==> config.mk <==
export PLATFORM = ihp-sg13g2
export DESIGN_NAME = rr_pick
export DESIGN_NICKNAME = d
export VERILOG_FILES = /design/src/rtl/arb_pkg.sv /design/src/rtl/rr_pick.sv
export SDC_FILE = /design/constraint.sdc
export NUM_CORES = 1
export LEC_CHECK = 0
export BUFFER_PORTS_ARGS = -buffer_cell sg13g2_buf_2
export CAP_MARGIN = 20
export CORE_ASPECT_RATIO = 1.5
export CORE_MARGIN = 18
export CORE_UTILIZATION = 30
export DETAILED_ROUTE_END_ITERATION = 8
export GPL_TIMING_DRIVEN = 0
export SYNTH_ARGS = -nofsm -noshare
export SYNTH_HDL_FRONTEND = slang
export SYNTH_SLANG_ARGS = --single-unit
==> constraint.sdc <==
create_clock -name vclk -period 1.9
set_input_delay 0.38 -clock vclk [all_inputs]
set_output_delay 0.38 -clock vclk [all_outputs]
set_load 0.01 [all_outputs]
==> src/rtl/arb_pkg.sv <==
// Shared constants, FSM state encoding and the 3-to-8 one-hot decode for rr_arbiter8.
package arb_pkg;

  localparam int N            = 8;
  localparam int IDX_W        = 3;
  localparam int MAX_HOLD_DEF = 16;

  typedef enum logic {
    ST_IDLE  = 1'b0,
    ST_GRANT = 1'b1
  } arb_state_e;

  function automatic logic [N-1:0] dec3x8(input logic [IDX_W-1:0] idx);
    dec3x8      = '0;
    dec3x8[idx] = 1'b1;
  endfunction

endpackage

==> src/rtl/rr_pick.sv <==
// Combinational round-robin pick: first set req bit searching from ptr+1 upward (mod 8),
// optionally ignoring one requester (the current owner).
module rr_pick
  import arb_pkg::*;
(
  input  logic [N-1:0]     req,
  input  logic [IDX_W-1:0] ptr,
  input  logic [IDX_W-1:0] mask_idx,
  input  logic             mask_en,
  output logic             found,
  output logic [IDX_W-1:0] idx
);

  logic [N-1:0]     w_masked;
  logic [N-1:0]     w_rot;
  logic [IDX_W-1:0] w_base;
  logic [IDX_W-1:0] w_off;

  always_comb begin
    w_masked = req & ~(mask_en ? dec3x8(mask_idx) : {N{1'b0}});
    w_base   = ptr + IDX_W'(1);
    w_rot    = '0;
    // w_rot[0] is the highest-priority candidate; index arithmetic wraps at IDX_W bits.
    for (int i = 0; i < N; i++) begin
      w_rot[i] = w_masked[w_base + IDX_W'(i)];
    end
    w_off = '0;
    for (int i = N - 1; i >= 0; i--) begin
      if (w_rot[i]) w_off = IDX_W'(i);
    end
    found = |w_rot;
    idx   = w_base + w_off;
  end

endmodule

==> key figures, run 1 <==
Layout
  • N_diodes: 0
  • Register area: 0 µm²
  • Leading cell type in the layout, fill and taps excluded: buf_2
  • Layout Nets: 204
  • Share of cells above drive strength 1: 29.4%
  • Clock buffers: 0
  • Multi-input gate area: 1640 µm²
  • Commonest non-fill, non-tap cells in the layout: buf_2 (18), buf_1 (17), a21oi_1 (13)
  • Layout fillers: 390
  • Area Overhead vs Synth: 34.7%
  • Final core utilization: 42.1%
  • Design area: 2380 µm²
  • FFs & Latches: 0

Placed design
  • Port Buffer Count: 17
  • RePlAce Congestion: 0.506
  • Placed Area: 1970 µm²
  • Dpl hpwl: 3580 µm

Global routing
  • Tot GR Track Use: 4.85%
  • Metal3 GRT Util: 5.54%
  • Pin count of the biggest net entering global routing: 9
  • Initial antenna violation count: 0
  • Grt Metal2 use: 14.8%
  • Vias in the first global route: 1167
  • GR peak layer: Metal2
  • First-pass GRT wire length: 7290 µm
  • Total grt overflow: 0
  • Metal4 Usage GRT: 0%

Floorplanning
  • Initial Utilization: 31.3%
  • DIE AREA: 12800 µm²
  • Chip width: 98.7 µm
  • Row count: 24
  • Total core area: 5660 µm²
  • Die height: 130 µm
  • Top-Level Pins: 19
  • Well tap count: 0

Worst setup path
  • Crit. End Element: primary output
  • Crit path DAT: 1.86 ns
  • CP startpoint kind: input port
  • Worst Setup Path Type: in2out
  • Worst path required time: 1.52 ns
  • Worst-path maximum fanout: 8

Timing
  • Max-fanout violation count: 0
  • Hold Slack: 1.09 ns
  • Slew Limit Fails: 0
  • Worst Setup Slack, final: -0.343 ns
  • RSZ-0062 raised after global routing: true
  • Final setup fails: 4
  • Max Clock Freq: 446 MHz
  • Part of the cycle the worst path needs: 118%
  • Worst Tran Pin Value: 0.188 ns
  • Hold Violations, Final: 0
  • Fin crit period: 2.24 ns
  • Max_slew headroom: 92.5%

Worst hold path
  • Hold path depth: 4
  • Hold Path End: idx[1]
  • Path category of the worst min-delay check: in2out
  • HP Start: ptr[1]

Route
  • Wirelength per Cell: 24.8 µm
  • Remaining antenna violation count after routing: 0
  • Vias/cell: 6.50
  • Routed wire length: 4630 µm
  • Drt first-iter violations: 52
  • Initial DRT Pass Iterations: 4
  • Vias: 1215
  • # DRC: 0

Power and ir drop
  • Pwr top: combinational logic
  • Switch Pwr: 0.120 mW
  • Sequential group power: 0 mW
  • Internal: 0.135 mW
  • Leak pwr: 216 nW
  • Sw Ratio: 46.9%
  • Comb pwr: 0.255 mW
  • Sequential fraction of design power: 0%
  • Logic pwr share: 99.9%
  • Max VDD drop: 710 µV
  • Pwr/cell area: 107 nW/µm²

Run status
  • Failing checks: negative setup slack
  • Status: complete, but fails checks

Logic synthesis
  • Synth warn: 0
  • Synth area leader: mux4_1
  • Post-Syn Area: 1770 µm²
  • Top-area cell type share of the netlist area: 19.4%
  • Mean area per synthesized cell: 12.2 µm²
  • Synth Instances: 145
  • Post-synthesis sequential area ratio: 0%
  • Distinct cells, synth: 29
  • Synth top area cells: mux4_1 (19%), a21oi_1 (8.7%), mux2_1 (6.2%), o21ai_1 (5.6%), nand2_1 (5.3%)
  • Mapped Nets: 160

Flow run
  • Max-cap viol count: 0
==> logic make-up after synthesis <==
kind of cell    share of synthesized area, %
simple gates                            36.9
compound gates                          23.1
xor+xnor                                3.28
buf+inv                                 11.2
mux                                     25.5
==> power groups by stage <==
stage	clock, mW	sequential [mW]	combinational, mW
2_1_floorplan	0	0	0.151
3_3_place_gp	0	0	0.205
3_5_place_dp	0	0	0.209
4_1_cts	0	0	0.248
5_1_grt	0	0	0.277
==> per-layer routing <==
metal | wire length, µm | vias to the layer above | part of all wire (%)
Metal5 | 0 | - | 0
Metal4 | 294 | 0 | 6.3
Metal3 | 1520 | 45 | 33
Metal2 | 2820 | 536 | 61
Metal1 | - | 634 | -
==> worst max-delay path by stage <==
| stage | startpoint | end | slack, ns | cells past startpoint |
|---|---|---|---|---|
| floorplan | ptr[0] | idx[1] | -0.05 | 10 |
| CTS | mask_en | idx[2] | -0.31 | 13 |
| finish | mask_en | idx[1] | -0.34 | 13 |
| global placement | mask_idx[2] | idx[2] | -0.42 | 10 |
| global route | mask_en | idx[0] | -0.45 | 13 |
| detailed placement | ptr[0] | idx[1] | -0.55 | 12 |
==> worst max-delay path, stage by stage <==
cell,delay [ns]
buf_16,0.05
nor2b_2,0.14
buf_8,0.11
buf_1,0.07
a21oi_2,0.07
nor4_1,0.17
and3_1,0.19
nor4_2,0.06
nand2b_2,0.14
and4_1,0.11
nor4_2,0.14
xnor2_1,0.11
buf_2,0.10
==> per-stage QoR <==
step	setup WS, ns	total power, mW	setup TNS [ns]	std cells
floorplan	-0.0454	0.151	-0.0532	145
global placement	-0.419	0.205	-1.29	162
detailed placement	-0.555	0.209	-1.75	168
CTS	-0.306	0.248	-0.932	187
global route	-0.454	0.277	-1.44	187
finish	-0.343	0.255	-0.987	187
==> final cells by class <==
type	count	area share (%)
Inverter	12	3.05
Timing Repair Buffer	43	22.7
Multi-Input combinational cell	125	68.8
Buffer	7	5.41
==> repair_timing <==
action	CTS	global route
endpoints found under the setup margin	4	4
gates resized for setup	33	7
pin swaps	17	9
setup buffers	20	4
hold buffers	0	0
==> cell usage after synthesis <==
| cell type | count |
|---|---|
| buf_4 | 5 |
| nand2b_2 | 1 |
| inv_1 | 10 |
| nor3_1 | 5 |
| buf_8 | 2 |
| a221oi_1 | 3 |
| a21o_1 | 7 |
| and4_1 | 2 |
| and2_1 | 7 |
| nand3_1 | 4 |
| nand2b_1 | 7 |
| a22oi_1 | 2 |
| xnor2_1 | 4 |
| inv_2 | 2 |
| nor4_1 | 2 |
| mux4_1 | 9 |
| nand4_1 | 3 |
| nor4_2 | 2 |
| or2_1 | 1 |
| nor2b_1 | 4 |
| nor2_1 | 7 |
| nand2_1 | 13 |
| and4_2 | 3 |
| and3_1 | 4 |
| or3_1 | 1 |
| a21oi_1 | 17 |
| buf_2 | 1 |
| mux2_1 | 6 |
| o21ai_1 | 11 |
(Power assumes the default switching activity.)
==> run 2: changes to the inputs <==
- BUFFER_PORTS_ARGS: -buffer_cell sg13g2_buf_2 -> unset
- DONT_BUFFER_PORTS: unset -> 1
==> key figures, run 2 (synthesis gave the netlist of run 1 again) <==
Run status
  • Status: complete, but fails checks (unchanged)
  • Failing checks: negative setup slack (unchanged)

Global routing
  • Metal3 GRT Util: 5.51% (was 5.54%)
  • First-pass GRT wire length: 7090 µm (was 7290 µm)
  • GR peak layer: Metal2 (unchanged)
  • Initial antenna violation count: 0 (unchanged)
  • Pin count of the biggest net entering global routing: 9 (unchanged)
  • Metal4 Usage GRT: 0% (unchanged)
  • Total grt overflow: 0 (unchanged)
  • Grt Metal2 use: 14.2% (was 14.8%)
  • Vias in the first global route: 1132 (was 1167)
  • Tot GR Track Use: 4.70% (was 4.85%)

Layout
  • Layout Nets: 189 (was 204)
  • Share of cells above drive strength 1: 20.3% (was 29.4%)
  • Leading cell type in the layout, fill and taps excluded: buf_1 (was buf_2)
  • Area Overhead vs Synth: 21.1% (was 34.7%)
  • Multi-input gate area: 1640 µm² (about the same)
  • FFs & Latches: 0 (unchanged)
  • N_diodes: 0 (unchanged)
  • Commonest non-fill, non-tap cells in the layout: buf_1 (21), nand2_1 (12), o21ai_1 (11), a21oi_1 (11), inv_1 (10) (was buf_2 (18), buf_1 (17), a21oi_1 (13))
  • Layout fillers: 376 (was 390)
  • Register area: 0 µm² (unchanged)
  • Clock buffers: 0 (unchanged)
  • Final core utilization: 37.9% (was 42.1%)

Timing
  • Worst Setup Slack, final: -0.260 ns (was -0.343 ns)
  • Fin crit period: 2.16 ns (was 2.24 ns)
  • Slew Limit Fails: 0 (unchanged)
  • Hold Slack: 0.947 ns (was 1.09 ns)
  • Hold Violations, Final: 0 (unchanged)
  • Part of the cycle the worst path needs: 114% (was 118%)
  • RSZ-0062 raised after global routing: true (unchanged)
  • Max Clock Freq: 463 MHz (was 446 MHz)
  • Max_slew headroom: 91.0% (was 92.5%)
  • Worst Tran Pin Value: 0.225 ns (was 0.188 ns)
  • Final setup fails: 3 (was 4)
  • Max-fanout violation count: 0 (unchanged)

Power and ir drop
  • Switch Pwr: 0.109 mW (was 0.120 mW)
  • Logic pwr share: 99.9% (about the same)
  • Max VDD drop: 873 µV (was 710 µV)
  • Internal: 0.116 mW (was 0.135 mW)
  • Pwr top: combinational logic (unchanged)
  • Leak pwr: 232 nW (was 216 nW)
  • Pwr/cell area: 105 nW/µm² (was 107 nW/µm²)
  • Sequential fraction of design power: 0% (about the same)
  • Comb pwr: 0.225 mW (was 0.255 mW)
  • Sw Ratio: 48.4% (was 46.9%)
  • Sequential group power: 0 mW

Floorplanning
  • Top-Level Pins: 19 (unchanged)
  • Chip width: 98.7 µm (unchanged)
  • Die height: 130 µm (unchanged)
  • DIE AREA: 12800 µm² (unchanged)
  • Well tap count: 0 (unchanged)
  • Total core area: 5660 µm² (unchanged)
  • Row count: 24 (unchanged)
  • Initial Utilization: 31.3% (unchanged)

Placed design
  • DP Worst Slack: -0.493 ns (was -0.555 ns)
  • RePlAce Congestion: 0.509 (was 0.506)
  • Port Buffer Count: 0 (was 17)
  • Dpl hpwl: 3660 µm (was 3580 µm)

Flow run
  • Max-cap viol count: 0 (unchanged)

Worst setup path
  • Crit. End Element: primary output (unchanged)
  • Slowest-stage cell, CP: and3_1 (unchanged)
  • CP peak stage delay: 0.19 ns (about the same)
  • Crit path DAT: 1.78 ns (was 1.86 ns)
  • Worst-path maximum fanout: 8 (unchanged)
  • CP bufs+invs: 2 (was 4)
  • CP startpoint kind: input port (unchanged)
  • CP cell instances: nor2b_2 -> buf_16 -> buf_1 -> a21oi_2 -> nor4_1 -> and3_1 -> nor4_2 -> nand2b_2 -> and4_2 -> nor4_2 -> xnor2_1 (was buf_16 -> nor2b_2 -> buf_8 -> buf_1 -> a21oi_2 -> nor4_1 -> and3_1 -> nor4_2 -> nand2b_2 -> and4_1 -> nor4_2 -> xnor2_1 -> buf_2)
  • Cell family with most CP delay: simple AND/OR/NAND/NOR gates (unchanged)
  • Worst Setup Path Type: in2out (unchanged)
  • CP dominant cell by count: nor4_2 (unchanged)
  • Worst path required time: 1.52 ns (about the same)

Clocking
  • CTS Hold Bufs: 0 (unchanged)

Route
  • Routed wire length: 4470 µm (was 4630 µm)
  • Remaining antenna violation count after routing: 0 (unchanged)
  • Wirelength per Cell: 26.0 µm (was 24.8 µm)
  • Drt first-iter violations: 118 (was 52)
  • Vias: 1206 (was 1215)
  • # DRC: 0 (unchanged)
  • Initial DRT Pass Iterations: 4 (unchanged)
  • Vias/cell: 7.01 (was 6.50)

Worst hold path
  • Path category of the worst min-delay check: in2out (unchanged)
## run 2: cell type report
type | count | share of cell area, %
Multi-Input combinational cell | 125 | 76.5
Timing Repair Buffer | 28 | 13.8
Buffer | 7 | 6.01
Inverter | 12 | 3.73
## run 2: what timing repair did
| action | 4_1_cts | 5_1_grt |
|---|---|---|
| cloned | 0 | 0 |
| setup endpoints to repair | 4 | 4 |
| pin swaps | 11 | 9 |
| setup buffers | 16 | 7 |
| resized for setup | 27 | 2 |
## run 2: stage by stage
| stage | area [µm²] | power [mW] | TNS (ns) | std cells |
|---|---|---|---|---|
| finish | 2140 | 0.225 | -0.698 | 172 |
| global route | 2140 | 0.246 | -1.13 | 172 |
| CTS | 2080 | 0.220 | -0.766 | 165 |
| detailed placement | 1820 | 0.185 | -1.39 | 151 |
| global placement | 1770 | 0.180 | -0.654 | 145 |
| floorplan | 1770 | 0.151 | -0.0532 | 145 |
## run 2: power by group through the flow
stage / clock network [mW] / registers, mW / logic, mW
after floorplan: 0 / 0 / 0.151
after global placement: 0 / 0 / 0.180
after detailed placement: 0 / 0 / 0.185
after CTS: 0 / 0 / 0.220
after global routing: 0 / 0 / 0.246
## run 2: path summary, 6_finish.rpt
check,to,startpoint,slack [ns],cells after the start
setup / recovery,idx[1],mask_en,-0.26,11
hold / removal,idx[1],ptr[1],0.95,2
## run 2: routing by layer
layer   part of all wire, %  routed length (µm)
Metal2                   56                2500
Metal3                   34                1530
Metal4                  9.7                 435
Metal5                    0                   0
==> run 3: changes to the inputs <==
- CELL_PAD_IN_SITES_DETAIL_PLACEMENT: unset -> 1
- CELL_PAD_IN_SITES_GLOBAL_PLACEMENT: unset -> 1
- PLACE_DENSITY_LB_ADDON: unset -> 0.1
==> key figures, run 3 (synthesis gave the netlist of run 1 again) <==
Floorplanning
  • Top-Level Pins: 19 (unchanged)
  • Die height: 130 µm (unchanged)
  • Row count: 24 (unchanged)
  • Initial Utilization: 31.3% (unchanged)
  • Well tap count: 0 (unchanged)
  • Chip width: 98.7 µm (unchanged)
  • Total core area: 5660 µm² (unchanged)
  • DIE AREA: 12800 µm² (unchanged)

Worst hold path
  • Hold Path End: idx[1] (unchanged)
  • Hold path depth: 2 (unchanged)
  • HP Start: ptr[1] (unchanged)
  • Path category of the worst min-delay check: in2out (unchanged)

Layout
  • Layout Nets: 192 (was 189)
  • Commonest non-fill, non-tap cells in the layout: buf_1 (21), a21oi_1 (12), nand2_1 (11), o21ai_1 (11), buf_8 (10) (was buf_1 (21), nand2_1 (12), o21ai_1 (11), a21oi_1 (11), inv_1 (10))
  • N_diodes: 0 (unchanged)
  • Share of cells above drive strength 1: 21.7% (was 20.3%)
  • Non-filler cells, final: 175 (was 172)
  • FFs & Latches: 0 (unchanged)
  • Leading cell type in the layout, fill and taps excluded: buf_1 (unchanged)
  • Final core utilization: 38.6% (was 37.9%)
  • Clock buffers: 0 (unchanged)
  • Register area: 0 µm² (unchanged)
  • Layout fillers: 434 (was 376)
  • Area Overhead vs Synth: 23.5% (was 21.1%)

Placed design
  • Dpl hpwl: 4400 µm (was 3660 µm)
  • Placed Cells: 151 (unchanged)
  • Port Buffer Count: 0 (unchanged)
  • RePlAce Congestion: 0.509 (about the same)

Worst setup path
  • Worst Setup Path Type: in2out (unchanged)
  • CP cell instances: nand4_1 -> buf_2 -> and2_1 -> mux4_1 -> nand3_1 -> a21o_1 -> nand4_1 -> buf_4 -> buf_2 -> and4_1 -> nor4_2 -> xnor2_1 (was nor2b_2 -> buf_16 -> buf_1 -> a21oi_2 -> nor4_1 -> and3_1 -> nor4_2 -> nand2b_2 -> and4_2 -> nor4_2 -> xnor2_1)
  • Slowest-stage cell, CP: mux4_1 (was and3_1)
  • Worst-path maximum fanout: 6 (was 8)
  • Worst path required time: 1.52 ns (about the same)
  • Crit. End Element: primary output (unchanged)
  • CP startpoint kind: input port (unchanged)
  • Crit path DAT: 1.77 ns (was 1.78 ns)
  • CP peak stage delay: 0.22 ns (was 0.19 ns)

Route
  • Initial DRT Pass Iterations: 4 (unchanged)
  • Drt first-iter violations: 63 (was 118)
  • Remaining antenna violation count after routing: 0 (unchanged)
  • Vias/cell: 6.83 (was 7.01)
  • Vias: 1196 (was 1206)
  • Wirelength per Cell: 30.9 µm (was 26.0 µm)
  • Routed wire length: 5410 µm (was 4470 µm)
  • # DRC: 0 (unchanged)

Power and ir drop
  • Pwr/cell area: 110 nW/µm² (was 105 nW/µm²)
  • Logic pwr share: 99.9% (about the same)
  • Sw Ratio: 49.1% (was 48.4%)
  • Pwr Total: 0.241 mW (was 0.225 mW)
  • Pwr top: combinational logic (unchanged)
  • Leak pwr: 214 nW (was 232 nW)
  • Sequential fraction of design power: 0% (about the same)
  • Max VDD drop: 463 µV (was 873 µV)
  • Switch Pwr: 0.118 mW (was 0.109 mW)
  • Comb pwr: 0.240 mW (was 0.225 mW)
  • Internal: 0.122 mW (was 0.116 mW)
  • Sequential group power: 0 mW

Timing
  • Fin crit period: 2.15 ns (was 2.16 ns)
  • Max Clock Freq: 465 MHz (was 463 MHz)
  • Max-fanout violation count: 0 (unchanged)
  • RSZ-0062 raised after global routing: true (unchanged)
  • Hold Violations, Final: 0 (unchanged)
  • Part of the cycle the worst path needs: 113% (was 114%)
  • Max_slew headroom: 91.1% (was 91.0%)
  • Worst Setup Slack, final: -0.249 ns (was -0.260 ns)
  • Setup TNS Final: -0.647 ns (was -0.698 ns)
  • Worst Tran Pin Value: 0.222 ns (was 0.225 ns)
  • Final setup fails: 3 (unchanged)
  • Slew Limit Fails: 0 (unchanged)

Global routing
  • First-pass GRT wire length: 8350 µm (was 7090 µm)
  • Tot GR Track Use: 5.75% (was 4.70%)
  • Pin count of the biggest net entering global routing: 9 (unchanged)
  • Initial antenna violation count: 0 (unchanged)
  • Vias in the first global route: 1263 (was 1132)
  • Total grt overflow: 0 (unchanged)

Flow run
  • Max-cap viol count: 0 (unchanged)

Run status
  • Failing checks: negative setup slack (unchanged)
  • Status: complete, but fails checks (unchanged)
run 3: worst max path at each step:
| stage | start | to | slack, ns | cells past startpoint |
|---|---|---|---|---|
| 3_5_place_dp | ptr[0] | idx[1] | -0.57 | 11 |
| 3_3_place_gp | mask_idx[2] | idx[1] | -0.29 | 9 |
| 2_1_floorplan | ptr[0] | idx[1] | -0.05 | 10 |
| 4_1_cts | mask_en | idx[1] | -0.26 | 13 |
| 6_report | mask_en | idx[1] | -0.25 | 12 |
| 5_1_grt | mask_en | idx[1] | -0.35 | 12 |
run 3: cell type report:
type | count | area [µm²] | area share (%)
Buffer | 7 | 147 | 6.73
Multi-Input combinational cell | 125 | 1640 | 75.0
Inverter | 12 | 78.0 | 3.57
Timing Repair Buffer | 31 | 321 | 14.7
run 3: what timing repair did:
item,4_1_cts,5_1_grt
hold buffers,0,0
pin swaps,15,5
setup buffers,21,6
cloned,0,0
resized for setup,28,5
setup endpoints to repair,4,4
run 3: stage by stage:
stage	setup slack (ns)	hold slack [ns]	area [µm²]
finish	-0.249	0.943	2180
global route	-0.354	0.964	2180
CTS	-0.257	0.953	2120
detailed placement	-0.567	0.943	1820
global placement	-0.290	0.943	1770
floorplan	-0.0454	0.887	1770
run 3: routing by layer:
layer,routed length (µm),track usage [%],part of all wire (%),vias up
Metal4,98,0,1.8,0
Metal5,0,0,0,-
Metal2,3470,17.0,64,568
Metal1,-,-,-,605
Metal3,1840,7.00,34,23
run 3: power by group through the flow:
stage | sequential [mW] | clock (mW) | combinational, mW
after floorplan | 0 | 0 | 0.151
after global placement | 0 | 0 | 0.182
after detailed placement | 0 | 0 | 0.191
after CTS | 0 | 0 | 0.232
after global routing | 0 | 0 | 0.262
run 3: worst max-delay path: cells and delay by family:
family | cells | cell delay (ns)
AO/OA/AOI/OAI | 1 | 0.13
AND/OR/NAND/NOR | 6 | 0.58
buffers and inverters | 3 | 0.30
multiplexers | 1 | 0.22
XOR/XNOR | 1 | 0.15
